This design was run with a modified .lib file in place of the original IHP SG13G2 PDK's. Gate delays, capacitances and power were changed (see the excerpt below), so these are not the results of the original IHP SG13G2. The PDK's .lef, .gds and wire RC files are unchanged.

===== src/rtl/div_sequencer.sv =====
// div_sequencer: drives the multi-cycle divider for DIV/DIVU/REM/REMU, returns one
// writeback pulse per request and caches the quotient/remainder pair for the partner op.
module div_sequencer #(
  parameter int CACHE_EN = 1,
  parameter int RD_W     = 5
) (
  input  logic            clk,
  input  logic            rst_n,
  input  logic            req_valid,
  output logic            req_ready,
  input  logic [2:0]      req_op,
  input  logic [31:0]     req_rs1,
  input  logic [31:0]     req_rs2,
  input  logic [RD_W-1:0] req_rd,
  input  logic            flush,
  output logic            resp_valid,
  output logic [31:0]     resp_result,
  output logic [RD_W-1:0] resp_rd,
  output logic            div_start,
  output logic [2:0]      div_op,
  output logic [31:0]     div_dividend,
  output logic [31:0]     div_divisor,
  input  logic [31:0]     div_result,
  input  logic            div_busy,
  input  logic            div_finished
);
  typedef enum logic [2:0] {S_IDLE, S_HIT, S_ISSUE, S_WAIT, S_PAIR, S_DRAIN} state_t;
  state_t state, state_nxt;

  logic [RD_W-1:0] rd_q;
  logic [31:0]     res_q;
  logic            c_valid, c_uns;
  logic [31:0]     c_rs1, c_rs2, c_q, c_r;
  logic            accept, hit;

  // The divider keeps no reset, so a divide left running must drain before new work.
  assign req_ready = (state == S_IDLE) && !div_busy && !div_finished && !flush;
  assign accept    = req_valid && req_ready;
  assign hit       = (CACHE_EN != 0) && c_valid && (req_rs1 == c_rs1) &&
                     (req_rs2 == c_rs2) && (req_op[0] == c_uns);

  always_ff @(posedge clk) begin
    if (!rst_n) state <= S_IDLE;
    else        state <= state_nxt;
  end

  always_comb begin
    state_nxt   = state;
    div_start   = 1'b0;
    resp_valid  = 1'b0;
    resp_result = '0;
    resp_rd     = '0;
    case (state)
      S_IDLE:  if (accept) state_nxt = hit ? S_HIT : S_ISSUE;
      S_HIT: begin
        resp_valid  = 1'b1;
        resp_result = div_op[1] ? c_r : c_q;
        resp_rd     = rd_q;
        state_nxt   = S_IDLE;
      end
      S_ISSUE: begin
        div_start = 1'b1;
        state_nxt = flush ? S_DRAIN : S_WAIT;
      end
      // A flush landing on the finish pulse has nothing left to drain.
      S_WAIT: begin
        if (div_finished) state_nxt = flush ? S_IDLE : S_PAIR;
        else if (flush)   state_nxt = S_DRAIN;
      end
      S_PAIR: begin
        resp_valid  = 1'b1;
        resp_result = res_q;
        resp_rd     = rd_q;
        state_nxt   = S_IDLE;
      end
      S_DRAIN: if (div_finished) state_nxt = S_IDLE;
      default: state_nxt = S_IDLE;
    endcase
  end

  always_ff @(posedge clk) begin
    if (!rst_n) begin
      div_op       <= '0;
      div_dividend <= '0;
      div_divisor  <= '0;
      rd_q         <= '0;
      res_q        <= '0;
      c_valid      <= 1'b0;
      c_uns        <= 1'b0;
      c_rs1        <= '0;
      c_rs2        <= '0;
      c_q          <= '0;
      c_r          <= '0;
    end else begin
      if (accept) begin
        div_op       <= req_op;
        div_dividend <= req_rs1;
        div_divisor  <= req_rs2;
        rd_q         <= req_rd;
      end
      // Requested half captured, then flip div_op so PAIR reads the partner half.
      if (state == S_WAIT && div_finished && !flush) begin
        res_q  <= div_result;
        div_op <= div_op ^ 3'b010;
      end
      if (state == S_PAIR) begin
        c_valid <= 1'b1;
        c_rs1   <= div_dividend;
        c_rs2   <= div_divisor;
        c_uns   <= div_op[0];
        c_q     <= div_op[1] ? res_q : div_result;
        c_r     <= div_op[1] ? div_result : res_q;
      end
    end
  end
endmodule

===== config.mk =====
export PLATFORM = ihp-sg13g2
export DESIGN_NAME = div_sequencer
export DESIGN_NICKNAME = d
export VERILOG_FILES = /design/src/rtl/div_sequencer.sv
export SDC_FILE = /design/constraint.sdc
export NUM_CORES = 1
export LEC_CHECK = 0
export ABC_AREA = 1
export CORE_AREA = 18 18 256 259
export CTS_CLUSTER_SIZE = 7
export DETAILED_ROUTE_END_ITERATION = 8
export DIE_AREA = 0 0 274 277
export DONT_BUFFER_PORTS = 1
export LIB_FILES = /design/modified/sg13g2_stdcell_typ_1p20V_25C.lib
export SETUP_SLACK_MARGIN = 0.5
export SYNTH_ARGS = -nofsm -noshare
export SYNTH_HDL_FRONTEND = slang
export SYNTH_SLANG_ARGS = --single-unit

===== constraint.sdc =====
create_clock -name clk -period 4.68 [get_ports clk]
set_input_delay 0.936 -clock clk [delete_from_list [all_inputs] [get_ports clk]]
set_output_delay 0.936 -clock clk [all_outputs]
set_load 0.01 [all_outputs]

===== ihp-sg13g2_excerpts/config.mk =====
# From ihp-sg13g2/config.mk (excerpt)
# A value set with ?= is a default, which the design's own settings replace.
export DONT_USE_CELLS += \
sg13g2_lgcp_1 \
sg13g2_sighold \
sg13g2_slgcp_1 \
sg13g2_dfrbp_2
export IO_PLACER_V ?= Metal2
export IO_PLACER_H ?= Metal3
export CORE_MARGIN ?= 17.5
export PLACE_DENSITY ?= 0.65
export MIN_ROUTING_LAYER    ?= Metal2
export MAX_ROUTING_LAYER    ?= Metal5

===== ihp-sg13g2_excerpts/tech.lef =====
# From ihp-sg13g2/lef/sg13g2_tech.lef (excerpt)
LAYER Metal1
  TYPE ROUTING ;
  DIRECTION HORIZONTAL ;
  PITCH 0.42 ;
  WIDTH 0.16 ;
END Metal1
LAYER Metal2
  TYPE ROUTING ;
  DIRECTION VERTICAL ;
  PITCH 0.48 ;
  WIDTH 0.20 ;
END Metal2
LAYER Metal3
  TYPE ROUTING ;
  DIRECTION HORIZONTAL ;
  PITCH 0.42 ;
  WIDTH 0.20 ;
END Metal3
LAYER Metal4
  TYPE ROUTING ;
  DIRECTION VERTICAL ;
  PITCH 0.48 ;
  WIDTH 0.20 ;
END Metal4
LAYER Metal5
  TYPE ROUTING ;
  DIRECTION HORIZONTAL ;
  PITCH 0.42 ;
  WIDTH 0.20 ;
END Metal5
# From ihp-sg13g2/lef/sg13g2_stdcell.lef (excerpt)
SITE CoreSite
  CLASS CORE ;
  SIZE 0.48 BY 3.78 ;
END CoreSite

===== ihp-sg13g2_excerpts/setRC.tcl =====
# From ihp-sg13g2/setRC.tcl (excerpt)
# Resistance in kohm and capacitance in pF, per um of wire. Final timing uses extracted values instead.
set_layer_rc -layer Metal2 -resistance 2.53519E-03 -capacitance 1.69121E-04
set_layer_rc -layer Metal3 -resistance 1.54329E-03 -capacitance 1.82832E-04
set_layer_rc -layer Metal4 -resistance 6.31424E-04 -capacitance 1.66454E-04
set_layer_rc -layer Metal5 -resistance 6.84051E-04 -capacitance 8.57431E-05
set_wire_rc -signal -resistance 2.07259E-03 -capacitance 1.73072E-04
set_wire_rc -clock -resistance 2.48603E-03 -capacitance 1.44812E-04

===== ihp-sg13g2_excerpts/modified/cells.lib =====
/* Modified .lib (not the original IHP SG13G2 values) */
/* An excerpt, not the whole library; the values are the modified ones that the flow read. Cells:
   for some kinds of gate, the type with the most total area after synthesis of the first run. Some
   cells of the worst setup path after layout of the first run are included. Delay tables are given
   for some arcs of that path, cut to the rows and columns near its slews and loads. Of an arc's
   conditions, only those that set its delay on the path are kept. The other tables are samples, cut
   to their first index points. Everything else is left out. */
/* /design/modified/sg13g2_stdcell_typ_1p20V_25C.lib (modified) */
library (sg13g2_stdcell_typ_1p20V_25C) {
  delay_model : table_lookup;
  capacitive_load_unit (1,pf);
  leakage_power_unit : "1pW";
  time_unit : "1ns";
  voltage_unit : "1V";
  nom_voltage : 1.2;
  power_lut_template (POWER_7x7ds1) {
    variable_1 : input_transition_time;
    variable_2 : total_output_net_capacitance;
  }
  lu_table_template (TIMING_DELAY_7x7ds1) {
    variable_1 : input_net_transition;
    variable_2 : total_output_net_capacitance;
  }
  power_lut_template (passive_POWER_7x1ds1) {
    variable_1 : input_transition_time;
  }
  cell (sg13g2_a21oi_1) {
    area : 9.072;
    cell_leakage_power : 98.4502;
    pin (Y) {
      direction : "output";
      function : "!((A1*A2)+B1)";
      timing () {
        related_pin : "A1";
        timing_sense : negative_unate;
        timing_type : combinational;
        cell_rise (TIMING_DELAY_7x7ds1) {
          index_1 ("0.0186, 0.0966");
          index_2 ("0.001, 0.0234");
          values ( \
            "0.0698962, 0.266267", \
            "0.108245, 0.314631" \
          );
        }
      }
      internal_power () {
        related_pin : "B1";
        rise_power (POWER_7x7ds1) {
          index_1 ("0.0186, 0.0966");
          index_2 ("0.001, 0.0234, 0.039");
          values ( \
            "0.0029985, 0.00359676, 0.00354158", \
            "0.00291902, 0.00326401, 0.00332823" \
          );
        }
      }
    }
    pin (A1) {
      direction : "input";
      capacitance : 0.00349615;
    }
    pin (A2) {
      direction : "input";
      capacitance : 0.00353741;
    }
    pin (B1) {
      direction : "input";
      capacitance : 0.00333882;
    }
  }
  cell (sg13g2_and2_1) {
    area : 9.072;
    cell_leakage_power : 71.5572;
    pin (X) {
      direction : "output";
      function : "(A*B)";
      timing () {
        related_pin : "A";
        timing_sense : positive_unate;
        timing_type : combinational;
        cell_rise (TIMING_DELAY_7x7ds1) {
          index_1 ("0.0186, 0.0966, 0.174");
          index_2 ("0.001, 0.0234, 0.039");
          values ( \
            "0.0616567, 0.125626, 0.16627", \
            "0.0915931, 0.156468, 0.197041", \
            "0.111238, 0.176881, 0.217665" \
          );
        }
      }
    }
    pin (A) {
      direction : "input";
      capacitance : 0.00259341;
    }
    pin (B) {
      direction : "input";
      capacitance : 0.00258684;
    }
  }
  cell (sg13g2_buf_1) {
    area : 7.2576;
    cell_leakage_power : 80.5314;
    pin (X) {
      direction : "output";
      function : "A";
      timing () {
        related_pin : "A";
        timing_sense : positive_unate;
        timing_type : combinational;
        cell_rise (TIMING_DELAY_7x7ds1) {
          index_1 ("0.174, 0.3294");
          index_2 ("0.001, 0.0234, 0.039, 0.0648");
          values ( \
            "0.145303, 0.239091, 0.30008, 0.400791", \
            "0.186071, 0.283786, 0.34466, 0.444916" \
          );
        }
      }
    }
    pin (A) {
      direction : "input";
      capacitance : 0.00289714;
    }
  }
  cell (sg13g2_dfrbpq_1) {
    area : 48.9888;
    cell_leakage_power : 275.679;
    pin (Q) {
      direction : "output";
      function : "IQ";
      timing () {
        related_pin : "CLK";
        timing_sense : non_unate;
        timing_type : rising_edge;
        cell_rise (TIMING_DELAY_7x7ds1) {
          index_1 ("0.0186, 0.0966, 0.174");
          index_2 ("0.039, 0.0648, 0.108");
          values ( \
            "0.28871, 0.367049, 0.49735", \
            "0.330416, 0.408364, 0.538751", \
            "0.358251, 0.436187, 0.566534" \
          );
        }
      }
    }
    pin (CLK) {
      direction : "input";
      capacitance : 0.00357289;
      internal_power () {
        rise_power (passive_POWER_7x1ds1) {
          index_1 ("0.0186, 0.0966");
          values ( \
            "0.0173435, 0.016737" \
          );
        }
      }
    }
    pin (D) {
      direction : "input";
      capacitance : 0.00183131;
    }
    pin (RESET_B) {
      direction : "input";
      capacitance : 0.00656179;
    }
    ff (IQ,IQN) {
      clear : "RESET_B'";
      clocked_on : "CLK";
      next_state : "D";
    }
  }
  cell (sg13g2_inv_1) {
    area : 5.4432;
    cell_leakage_power : 61.7431;
    pin (Y) {
      direction : "output";
      function : "!(A)";
      timing () {
        related_pin : "A";
        timing_sense : negative_unate;
        timing_type : combinational;
        cell_rise (TIMING_DELAY_7x7ds1) {
          index_1 ("0.0186, 0.0966");
          index_2 ("0.001, 0.0234");
          values ( \
            "0.0242663, 0.100178", \
            "0.0470034, 0.150307" \
          );
        }
      }
    }
    pin (A) {
      direction : "input";
      capacitance : 0.00344094;
    }
  }
  cell (sg13g2_nand2_1) {
    area : 7.2576;
    cell_leakage_power : 43.0602;
    pin (Y) {
      direction : "output";
      function : "!(A*B)";
      timing () {
        related_pin : "B";
        timing_sense : negative_unate;
        timing_type : combinational;
        cell_fall (TIMING_DELAY_7x7ds1) {
          index_1 ("0.174, 0.3294");
          index_2 ("0.001, 0.0234");
          values ( \
            "0.0991214, 0.263121", \
            "0.123726, 0.331765" \
          );
        }
      }
    }
    pin (A) {
      direction : "input";
      capacitance : 0.00320338;
    }
    pin (B) {
      direction : "input";
      capacitance : 0.00330571;
    }
  }
  cell (sg13g2_nor2_1) {
    area : 7.2576;
    cell_leakage_power : 69.6557;
    pin (Y) {
      direction : "output";
      function : "!(A+B)";
      timing () {
        related_pin : "A";
        timing_sense : negative_unate;
        timing_type : combinational;
        cell_rise (TIMING_DELAY_7x7ds1) {
          index_1 ("0.0186, 0.0966, 0.174");
          index_2 ("0.001, 0.0234");
          values ( \
            "0.060405, 0.249", \
            "0.0944793, 0.293818", \
            "0.112994, 0.332922" \
          );
        }
      }
    }
    pin (A) {
      direction : "input";
      capacitance : 0.00291905;
    }
    pin (B) {
      direction : "input";
      capacitance : 0.0028023;
    }
  }
  cell (sg13g2_o21ai_1) {
    area : 9.072;
    cell_leakage_power : 64.5864;
    pin (Y) {
      direction : "output";
      function : "!((A1+A2)*B1)";
      timing () {
        related_pin : "B1";
        timing_sense : negative_unate;
        timing_type : combinational;
        when : "(!A1 * A2)";
        cell_rise (TIMING_DELAY_7x7ds1) {
          index_1 ("0.0186, 0.0966");
          index_2 ("0.001, 0.0234");
          values ( \
            "0.0222796, 0.0882835", \
            "0.0424932, 0.125168" \
          );
        }
      }
      internal_power () {
        related_pin : "B1";
        rise_power (POWER_7x7ds1) {
          index_1 ("0.0186, 0.0966");
          index_2 ("0.001, 0.0234");
          values ( \
            "0.00233029, 0.00303695", \
            "0.00211926, 0.00271218" \
          );
        }
      }
    }
    pin (A1) {
      direction : "input";
      capacitance : 0.00431558;
    }
    pin (A2) {
      direction : "input";
      capacitance : 0.00427597;
    }
    pin (B1) {
      direction : "input";
      capacitance : 0.00410833;
    }
  }
  cell (sg13g2_or2_1) {
    area : 9.072;
    cell_leakage_power : 55.1496;
    pin (X) {
      direction : "output";
      function : "(A+B)";
      timing () {
        related_pin : "A";
        timing_sense : positive_unate;
        timing_type : combinational;
        cell_rise (TIMING_DELAY_7x7ds1) {
          index_1 ("0.0186, 0.0966, 0.174");
          index_2 ("0.001, 0.0234");
          values ( \
            "0.05073, 0.110107", \
            "0.0841774, 0.144025", \
            "0.105747, 0.166378" \
          );
        }
      }
    }
    pin (A) {
      direction : "input";
      capacitance : 0.00237;
    }
    pin (B) {
      direction : "input";
      capacitance : 0.00220524;
    }
  }
  cell (sg13g2_tiehi) {
    area : 7.2576;
    cell_leakage_power : 41.8076;
    pin (L_HI) {
      direction : "output";
      function : "1";
    }
  }
  cell (sg13g2_xnor2_1) {
    area : 14.5152;
    cell_leakage_power : 103.227;
    pin (Y) {
      direction : "output";
      function : "!(A^B)";
      timing () {
        related_pin : "A";
        timing_sense : non_unate;
        timing_type : combinational;
        cell_rise (TIMING_DELAY_7x7ds1) {
          index_1 ("0.0186, 0.0966, 0.174");
          index_2 ("0.001, 0.0234, 0.039");
          values ( \
            "0.069627, 0.238611, 0.353724", \
            "0.10488, 0.279786, 0.395365", \
            "0.12678, 0.31535, 0.431927" \
          );
        }
      }
    }
    pin (A) {
      direction : "input";
      capacitance : 0.00579044;
    }
    pin (B) {
      direction : "input";
      capacitance : 0.00524096;
    }
  }
}

Results with the modified .lib:
== The excerpt's cells in the synthesized netlist of the first run ==
{| class="wikitable"
|+ Instances and area
! cell !! number !! total area (µm²)
|-
| dfrbpq_1 || 237 || 11,610.3
|-
| o21ai_1 || 427 || 3,873.7
|-
| a21oi_1 || 237 || 2,150.1
|-
| nand2_1 || 215 || 1,560.4
|-
| inv_1 || 236 || 1,284.6
|-
| buf_1 || 79 || 573.4
|-
| nor2_1 || 62 || 450.0
|-
| xnor2_1 || 16 || 232.2
|-
| and2_1 || 19 || 172.4
|-
| or2_1 || 5 || 45.4
|-
| tiehi || 1 || 7.3
|-
| other types (18) || 84 || 1,045.0
|-
| total || 1,618 || 23,004.7
|}

== Slew, load and delay along the final worst setup path of the first run ==
Extracted parasitics: loads include the wires, and delays are computed at the effective capacitance, not at the whole load.

* Path kind: register -> output
* Launch clock arrival: 0.5059 ns

{| class="wikitable"
|+ Arcs
! cell !! arc !! edge in and out !! input wire delay (ns) !! slew at the input (ns) !! fanout !! load capacitance (pF) !! cell delay (ns)
|-
| dfrbpq_1 || CLK->Q || rise->rise || 0.0000 || 0.0406 || 7 || 0.0399 || 0.3024
|-
| buf_1 || A->X || rise->rise || 0.0005 || 0.1817 || 7 || 0.0424 || 0.3152
|-
| buf_1 || A->X || rise->rise || 0.0003 || 0.2492 || 6 || 0.0325 || 0.2961
|-
| buf_1 || A->X || rise->rise || 0.0004 || 0.1948 || 5 || 0.0308 || 0.2736
|-
| buf_1 || A->X || rise->rise || 0.0006 || 0.1846 || 8 || 0.0386 || 0.3011
|-
| nand2_1 || B->Y || rise->fall || 0.0004 || 0.2280 || 1 || 0.0049 || 0.1390
|-
| o21ai_1 || B1->Y || fall->rise || 0.0000 || 0.0847 || 1 || 0.0066 || 0.0594
|-
| o21ai_1 || A2->Y || rise->fall || 0.0001 || 0.0934 || 1 || 0.0182 || 0.1212
|}

* Arrival: 2.3166 ns
* Required time: 3.7440 ns
* Path slack: 1.4274 ns

Results with the modified .lib:
==> metrics.csv, run 1 <==
stage;metric;value;unit
outcome;outcome;completed;
cells_and_area;num-nets-final;2026;
timing;max_clock_freq;307.4;MHz
timing;setup_violations;0;
timing;slew_headroom;75.65;%
floorplanning;io_pins;217;
setup_path;worstPathCellList;buf_1 > buf_1 > buf_1 > buf_1 > nand2_1 > o21ai_1 > o21ai_1;
clocking;cts_buffers;43;
power;p_leak;1395;nW
grt;antenna_found_initial;0;
floorplanning;coreArea;56580;sq um
setup_path;worstReg2RegStart;state[1];
synthesis;yosys.cell_types.count;29;
routing;drt-initial-drc-count;601;
grt;grt_usage;9.185;%
setup_path;cpMaxStageDelayCell;buf_1;
setup_path;cp_max_fo;8;
synthesis;ys_top_cells_by_count;427 x o21ai_1, 237 x a21oi_1, 237 x dfrbpq_1;
cells_and_area;drive_above_1_share;3.071;%
timing;hold_ws;0.3540;ns
place;dpl.cell_count;1871;
power;power.share.clock;37.3;%
synthesis;synthFlopType;dfrbpq_1;
setup_path;crit_path_max_incr_delay;0.32;ns
routing;vias;11109;
floorplanning;start_util;40.66;%
setup_path;crit_top_cell;buf_1;
timing;finalCritPeriodShare;69.50;%
timing;grt_setup_unrepaired;no;
power;switching_share;15.02;%
place;dpl-instance-area;24650;sq um
clocking;postCtsSetupRepairBufs;0;
synthesis;yosysMostFrequentCell;o21ai_1;
setup_path;critPathCapture;resp_result[30];
synthesis;syn_area_per_cell;14.22;sq um
setup_path;worst_setup_path_start_kind;flip-flop;
setup_path;path_depth;7;
cells_and_area;diodes;0;
routing;firstDrtPassIters;5;
grt;grt_pass1_vias;10948;
setup_path;criticalPathCategory;reg2out;
synthesis;synth_seq_area_share;50.47;%
synthesis;ys_ff_latch;237;
routing;routed_wl;54190;um
worst_hold_path;min_path_cells;2;
setup_path;crit_start;div_op[1];
grt;grt_pass1_wl;80280;um
cells_and_area;finalInstanceArea;26680;sq um
setup_path;end_kind;output pin;
routing;post-route-drc-count;0;
grt;grt.overflow.total;0;
power;power_density;323.7;nW/um^2
synthesis;synthesis.area;23000;sq um
clocking;cts_tree;done;
power;max-vdd-ir-drop;9.363;mV
synthesis;synth_top_area_share;50.47;%
routing;wl_per_cell;28.21;um
timing;fin_setup_tns;0;ns
setup_path;r2r_slack;1.90;ns
floorplanning;taps;0;
clocking;cts_sinks;237;
timing;report.final.slew_viol_count;0;
clocking;ctsHtreeMaxLevel;3;
clocking;hold_buffers;0;
power;seqPwrFrac;55.1;%
setup_path;worstPathArrival;2.32;ns
routing;detail_route.vias_per_cell;5.783;
clocking;clockBufferDepth;3;
place;gp_congestion;0.5297;
timing;post-route-min-period;3.253;ns
place;dpl.hpwl;43280;um
power;combPwrFrac;7.7;%
routing;ant_nets;0;
clocking;clock-root-buffer;buf_8;
clocking;clkSlewWorstSetupHoldPaths;0.04;ns
power;internal-power;0.007337;W
floorplanning;die_w;274;um
timing;tightest_slew;0.6105;ns
timing;final-hold-violation-count;0;
setup_path;critical_path_required;3.74;ns
setup_path;cp_top_family;buffers and inverters;
synthesis;yosysWarnings;1;
timing;drv_fanout;0;
power;p_sw;0.001298;W
place;portBuffers;0;
setup_path;r2r-end;c_rs1[10];
floorplanning;dieHeight;277;um
synthesis;yosys-top-cells-area;dfrbpq_1 50%, o21ai_1 17%, a21oi_1 9.3%, nand2_1 6.8%, inv_1 5.6%;
grt;grt_max_degree;236;
timing;finClkSkew;0.01241;ns
worst_hold_path;hold_path_class;reg2reg;
synthesis;yosysTopAreaCell;dfrbpq_1;
setup_path;worst_r2r_path_depth;11;
setup_path;critPathBufInv;4;
clocking;clk_latency;0.51;ns
flow_run;cap_violations;0;
cells_and_area;stdcell_count;1921;
synthesis;netlist_instances;1618;
floorplanning;num_rows;63;
cells_and_area;syn_to_final_growth;15.99;%
clocking;cts_resized;0;
floorplanning;dieArea;75900;sq um
-- power by group through the flow --
stage,logic [W],clock network (W),registers (W)
final,0.000663,0.00322,0.00476
after detailed placement,0.000659,0,0.00481
after floorplan,0.000532,0,0.00478
after global placement,0.000647,0,0.00481
after CTS,0.000662,0.00324,0.00476
after global routing,0.000742,0.00331,0.00477
-- cell type report --
type	count	area, sq um
clock buffers	49	2027
repair buffers	122	889.1
tie cells	237	1720
clock inverters	1	5.443
flip-flops and latches	237	11610
inverters	240	1321
multi-input cells	1035	9110
fillers	3445	29900
-- placed cells by master, fill, tap and decap left out, types with 3 or more instances in the layout --
cell type | netlist | final
and3_1 | 6 | 6
a21oi_1 | 237 | 237
and2_1 | 19 | 19
buf_16 | 0 | 40
or4_1 | 3 | 3
nand2_1 | 215 | 215
xnor2_1 | 16 | 16
nor3_1 | 10 | 10
tiehi | 1 | 237
dfrbpq_1 | 237 | 237
and4_1 | 3 | 3
inv_1 | 236 | 237
nand3_1 | 8 | 8
xor2_1 | 12 | 12
buf_8 | 6 | 9
buf_1 | 79 | 120
o21ai_1 | 427 | 427
nor2_1 | 62 | 62
or2_1 | 5 | 5
-- state kept, by name, summed over array words and instances (netlist names), 5 cells and up --
signal,flops
div_divisor,32
c_rs1,32
c_q,32
rd_q,5
c_rs2,32
div_dividend,32
c_r,32
res_q,32
-- layer usage --
metal / wire, um / part of all wire [%] / track usage (%) / up-vias
Metal2: 28860 / 53 / 23.57 / 4993
Metal5: 0 / 0 / 0 / -
Metal4: 1719 / 3.2 / 0.08521 / 0
Metal1: - / - / - / 5870
Metal3: 23610 / 44 / 14.14 / 246
-- worst min-delay path: cells and delay by family, from the launching register on --
kind,cells,cell delay (ns)
AO/OA/AOI/OAI,1,0.08
buffers and inverters,1,0.04
flip-flops,1,0.20
-- worst min-delay path by stage --
stage / startpoint / to / slack, ns
after floorplan: c_q[0] / c_q[0] / 0.33
after global placement: c_q[6] / c_q[6] / 0.34
after detailed placement: c_q[16] / c_q[16] / 0.35
after CTS: c_q[16] / c_q[16] / 0.36
after global routing: rd_q[0] / rd_q[0] / 0.38
final: c_q[8] / c_q[8] / 0.35
-- kinds of logic (layout without fill, tap and decap cells) --
| kind of cell | Yosys count | after routing | share of synthesized area, % |
|---|---|---|---|
| AOI/OAI and AO/OA | 666 | 666 | 26.28 |
| and+or+nand+nor | 341 | 341 | 11.55 |
| DFF | 237 | 237 | 50.47 |
| buffers and inverters | 345 | 412 | 9.898 |
| other | 1 | 237 | 0.03155 |
| xor gates and xnor gates | 28 | 28 | 1.767 |
-- metrics by stage --
| step | setup slack [ns] | util, % | total power [W] |
|---|---|---|---|
| floorplan | 2.438 | - | 0.005314 |
| global placement | 1.557 | 43.57 | 0.005456 |
| detailed placement | 1.520 | 43.57 | 0.005472 |
| CTS | 1.344 | 47.16 | 0.008656 |
| global route | 1.181 | 47.16 | 0.008823 |
| finish | 1.427 | 47.16 | 0.008636 |
Power figures use the tool's default switching activity.
==> run 2: changes to the inputs <==
Clock period 4.68 ns to 3.02 ns, I/O delays scaled along.
Results with the modified .lib:
==> metrics.csv, run 2 (synthesis results as in run 1) <==
stage;metric;value;unit;change
clocking;cts_buffers;43;;unchanged
power;power;0.01341;W;+55%
grt;grt.overflow.total;0;;unchanged
timing;finalCritPeriodShare;78.74;%;
cells_and_area;num-nets-final;2035;;+0.44%
clocking;ctsHtreeMaxLevel;3;;unchanged
setup_path;end_kind;output pin;;
timing;tightest_slew;0.7179;ns;+0.1074 ns
floorplanning;dieHeight;277;um;unchanged
cells_and_area;final_util;47.48;%;+0.33 points
timing;slew_headroom;71.37;%;-4.3 points
floorplanning;coreArea;56580;sq um;unchanged
clocking;clock-root-buffer;buf_8;;
timing;grt_setup_unrepaired;yes;;
timing;max_clock_freq;420.5;MHz;
routing;post-route-drc-count;0;;unchanged
grt;antenna_found_initial;0;;unchanged
timing;final-hold-violation-count;0;;unchanged
cells_and_area;final_cell_mix;427 x o21ai_1, 237 x a21oi_1, 237 x dfrbpq_1, 237 x tiehi, 236 x inv_1;;
place;portBuffers;0;;unchanged
floorplanning;start_util;40.66;%;unchanged
timing;fin_setup_tns;0;ns;unchanged
setup_path;worstPathArrival;1.77;ns;-0.55 ns
cells_and_area;mostFrequentLayoutCell;o21ai_1;;
timing;hold_ws;0.2343;ns;-0.1197 ns
routing;drt-initial-drc-count;591;;-1.7%
cells_and_area;diodes;0;;unchanged
setup_path;criticalPathCategory;reg2out;;
clocking;cts_sinks;237;;unchanged
timing;finClkSkew;0.006429;ns;-0.005977 ns
grt;grt_pass1_vias;10904;;-0.40%
floorplanning;taps;0;;unchanged
routing;ant_nets;0;;unchanged
place;gp_congestion;0.5342;;+0.85%
cells_and_area;syn_to_final_growth;16.79;%;
power;power_density;499.1;nW/um^2;+54%
floorplanning;io_pins;217;;unchanged
power;max-vdd-ir-drop;5.994;mV;-36%
timing;report.final.slew_viol_count;0;;unchanged
timing;drv_fanout;0;;unchanged
setup_path;critical_path_required;2.42;ns;-1.32 ns
worst_hold_path;hold_path_class;in2reg;;
floorplanning;dieArea;75900;sq um;unchanged
clocking;clkSlewWorstSetupHoldPaths;0.04;ns;about the same
clocking;hold_buffers;0;;unchanged
timing;post-route-min-period;2.378;ns;
cells_and_area;finalInstanceArea;26870;sq um;+0.69%
place;dpl.hpwl;42720;um;-1.3%
routing;vias;11293;;+1.7%
clocking;clockBufferDepth;3;;unchanged
routing;wl_per_cell;27.66;um;-1.9%
floorplanning;num_rows;63;;unchanged
flow_run;cap_violations;0;;unchanged
routing;routed_wl;53390;um;-1.5%
clocking;cts_tree;done;;
outcome;outcome;completed;;
clocking;clk_latency;0.50;ns;about the same
routing;firstDrtPassIters;5;;unchanged
timing;setup_violations;0;;unchanged
cells_and_area;drive_above_1_share;4.301;%;+1.2 points
routing;detail_route.vias_per_cell;5.851;;+1.2%
grt;grt_usage;9.020;%;-0.16 points
setup_path;worst_setup_path_start_kind;flip-flop;;
setup_path;cp_max_fo;8;;unchanged
floorplanning;die_w;274;um;unchanged
grt;grt_max_degree;236;;unchanged
grt;grt_pass1_wl;79010;um;-1.6%
place;dpl-instance-area;24730;sq um;+0.32%
power;p_leak;1393;nW;about the same
==> run 2: final timing paths <==
check / startpoint / endpoint / slack [ns] / cells after the start
hold reg to reg: c_q[7] / c_q[7] / 0.36 / 2
setup / recovery: state[1] / resp_result[3] / 0.64 / 8
hold / removal: rst_n / c_q[14] / 0.23 / 2
setup reg to reg: state[1] / res_q[5] / 0.76 / 7
==> run 2: power by group <==
part | switching, W | internal (W)
clock | 0.00121 | 0.00376
sequential | 0.000144 | 0.00723
combinational | 0.000650 | 0.000414
total | 0.00200 | 0.0114
==> run 2: final cells by class <==
class,instances,area (sq um)
Timing Repair Buffer,131,1061
Multi-Input combinational cell,1035,9121
Clock buffer,49,2027
Sequential cell,237,11610
Tie cell,237,1720
Clock inverter,1,5.443
Fill cell,3421,29710
Inverter,240,1323
==> run 2: repair_timing <==
item | CTS | global route
gates resized for setup | 12 | 8
pin swaps | 0 | 1
setup endpoints to repair | 27 | 37
setup buffers | 0 | 5
==> run 2: routing by layer <==
metal   share of wire [%]  track usage [%]  wire length [um]  vias up
Metal5              0.041                0                22        -
Metal4                3.7          0.06249              1993        2
Metal3                 45            14.37             23850      288
Metal2                 52            22.55             27530     5115
Metal1                  -                -                 -     5888
==> run 2: critical path, stage by stage (launching register included) <==
cell and delay [ns]:
dfrbpq_1 0.25, inv_4 0.06, nand2_2 0.09, nor2_2 0.19, buf_8 0.19, buf_4 0.18
buf_8 0.14, nand2_1 0.08, o21ai_1 0.09
==> run 2: metrics by stage <==
stage / instances / worst slack (ns)
after CTS: 1925 / 0.5119
after detailed placement: 1875 / 0.5366
after global placement: 1873 / 0.7197
after global routing: 1930 / 0.4846
after floorplan: 1854 / 1.110
final: 1930 / 0.6421
==> run 3: changes to the inputs <==
Clock period 3.02 ns to 2.02 ns, I/O delays scaled along.
Results with the modified .lib:
==> metrics.csv, run 3 (synthesis results as in run 1) <==
stage;metric;value;unit;change
timing;tightest_slew;0.4139;ns;-0.3040 ns
setup_path;cp_max_fo;8;;unchanged
grt;grt_usage;9.454;%;+0.43 points
clocking;cts_sinks;237;;unchanged
floorplanning;num_rows;63;;unchanged
worst_hold_path;hold_end;res_q[31];;
clocking;clockBufferDepth;3;;unchanged
setup_path;r2r-end;div_op[1];;
timing;post-route-min-period;2.013;ns;
cells_and_area;mostFrequentLayoutCell;o21ai_1;;
place;portBuffers;0;;unchanged
grt;grt.overflow.total;0;;unchanged
place;dpl.hpwl;43280;um;+1.3%
setup_path;r2r_slack;0.11;ns;-0.65 ns
place;gp_congestion;0.5426;;+1.6%
worst_hold_path;hold_path_class;in2reg;;
floorplanning;coreArea;56580;sq um;unchanged
outcome;outcome;completed;;
routing;ant_nets;0;;unchanged
routing;detail_route.vias_per_cell;5.844;;-0.13%
clocking;cts_tree;done;;
cells_and_area;syn_to_final_growth;28.91;%;
floorplanning;taps;0;;unchanged
cells_and_area;drive_above_1_share;11.54;%;+7.2 points
setup_path;worstPathCellList;inv_4 > nand2_2 > nor2_2 > buf_8 > buf_16 > nand2_1 > o21ai_1;;
setup_path;end_kind;output pin;;
worst_hold_path;hp-start;rst_n;;
timing;slew_headroom;83.49;%;+12 points
grt;antenna_found_initial;0;;unchanged
power;p_leak;1323;nW;-5.1%
floorplanning;io_pins;217;;unchanged
timing;final-hold-violation-count;0;;unchanged
routing;vias;11699;;+3.6%
grt;grt_pass1_wl;82920;um;+4.9%
setup_path;crit_path_max_incr_delay;0.24;ns;about the same
timing;fin_setup_tns;0;ns;unchanged
clocking;clkSlewWorstSetupHoldPaths;0.04;ns;about the same
timing;drv_fanout;0;;unchanged
timing;report.final.slew_viol_count;0;;unchanged
clocking;clock-root-buffer;buf_8;;
routing;firstDrtPassIters;6;;+1
grt;grt_pass1_vias;11310;;+3.7%
routing;drt-initial-drc-count;503;;-15%
cells_and_area;final_cell_mix;427 x o21ai_1, 237 x tiehi, 233 x inv_1, 233 x dfrbpq_1, 219 x a21oi_1;;
clocking;cts_buffers;43;;unchanged
setup_path;crit_start;state[1];;
timing;max_clock_freq;496.7;MHz;
routing;post-route-drc-count;0;;unchanged
setup_path;worstPathArrival;1.61;ns;-0.16 ns
floorplanning;dieArea;75900;sq um;unchanged
worst_hold_path;min_path_cells;2;;unchanged
clocking;clk_latency;0.51;ns;about the same
timing;grt_setup_unrepaired;yes;;
floorplanning;die_w;274;um;unchanged
setup_path;worst_setup_path_start_kind;flip-flop;;
power;power_density;705.9;nW/um^2;+41%
routing;routed_wl;55630;um;+4.2%
setup_path;criticalPathCategory;reg2out;;
floorplanning;start_util;40.66;%;unchanged
timing;finClkSkew;0.01522;ns;+0.008791 ns
setup_path;cpMaxStageDelayCell;buf_8;;
setup_path;worst_r2r_path_depth;11;;+4
setup_path;worstReg2RegStart;state[1];;
power;max-vdd-ir-drop;22.69;mV;+280%
flow_run;cap_violations;0;;unchanged
power;power;0.02093;W;+56%
cells_and_area;diodes;0;;unchanged
cells_and_area;num-nets-final;2104;;+3.4%
routing;wl_per_cell;27.79;um;+0.46%
clocking;ctsHtreeMaxLevel;3;;unchanged
setup_path;critical_path_required;1.62;ns;-0.80 ns
grt;grt_max_degree;236;;unchanged
floorplanning;dieHeight;277;um;unchanged
timing;finalCritPeriodShare;99.68;%;
timing;setup_violations;0;;unchanged
run 3: cell count changes in the layout (fill, tap and decap cells not counted), sizes merged:
| cell | before | now |
|---|---|---|
| buf | 180 | 248 |
| dlygate4sd3 | 0 | 4 |
run 3: worst max-delay path, delay by kind of cell (launching register included):
family,cells,cell delay [ns]
buf+inv,3,0.44
simple gates,3,0.35
flops,1,0.23
compound gates,1,0.08
run 3: final cells by class:
cell class              count  area (sq um)
multi-input cells        1035          9357
clock inverters             1         5.443
inverters                 240          1370
tie cells                 237          1720
fillers                  3219         26930
clock buffers              52          2048
flip-flops and latches    237         11620
repair buffers            200          3538
run 3: routing by layer:
metal / track usage (%) / vias to the layer above / part of all wire, % / routed length (um)
Metal5: 0 / - / 0.067 / 37
Metal4: 0.3011 / 4 / 4.0 / 2248
Metal3: 14.46 / 304 / 43 / 23930
Metal2: 24.16 / 5353 / 53 / 29420
Metal1: - / 6038 / - / -
run 3: how the worst max path moves through the flow:
| stage | endpoint | slack, ns | cells after the start |
|---|---|---|---|
| finish | resp_result[3] | 0.007 | 7 |
| detailed placement | div_dividend[29] | 0.10 | 8 |
| CTS | resp_result[8] | -0.05 | 7 |
| floorplan | resp_result[10] | 0.48 | 7 |
| global route | resp_result[29] | -0.13 | 7 |
| global placement | res_q[27] | 0.13 | 8 |
run 3: through the flow:
step / hold slack, ns / instances / worst slack (ns) / cell area [sq um] / utilization, %
2_1_floorplan: 0.3301 / 1854 / 0.4816 / 24790 / -
3_3_place_gp: 0.3420 / 1900 / 0.1257 / 25150 / 44.45
3_5_place_dp: 0.3466 / 1901 / 0.1044 / 25160 / 44.46
4_1_cts: 0.001985 / 1988 / -0.05198 / 29280 / 51.75
5_1_grt: 0.0001421 / 2002 / -0.1347 / 29660 / 52.41
6_report: 0.03070 / 2002 / 0.006535 / 29660 / 52.41
run 3: report_power, final:
| part | switching (W) | internal [W] |
|---|---|---|
| clock | 0.00186 | 0.00566 |
| combinational | 0.00112 | 0.00126 |
| sequential | 0.000218 | 0.0108 |
| total | 0.00321 | 0.0177 |
run 3: repair_timing:
item / 4_1_cts / 5_1_grt
setup buffers: 34 / 10
endpoints found under the setup margin: 261 / 276
endpoints found under the hold margin: 0 / 4
resized for setup: 215 / 31
hold buffers: 0 / 4
pin swaps: 11 / 8
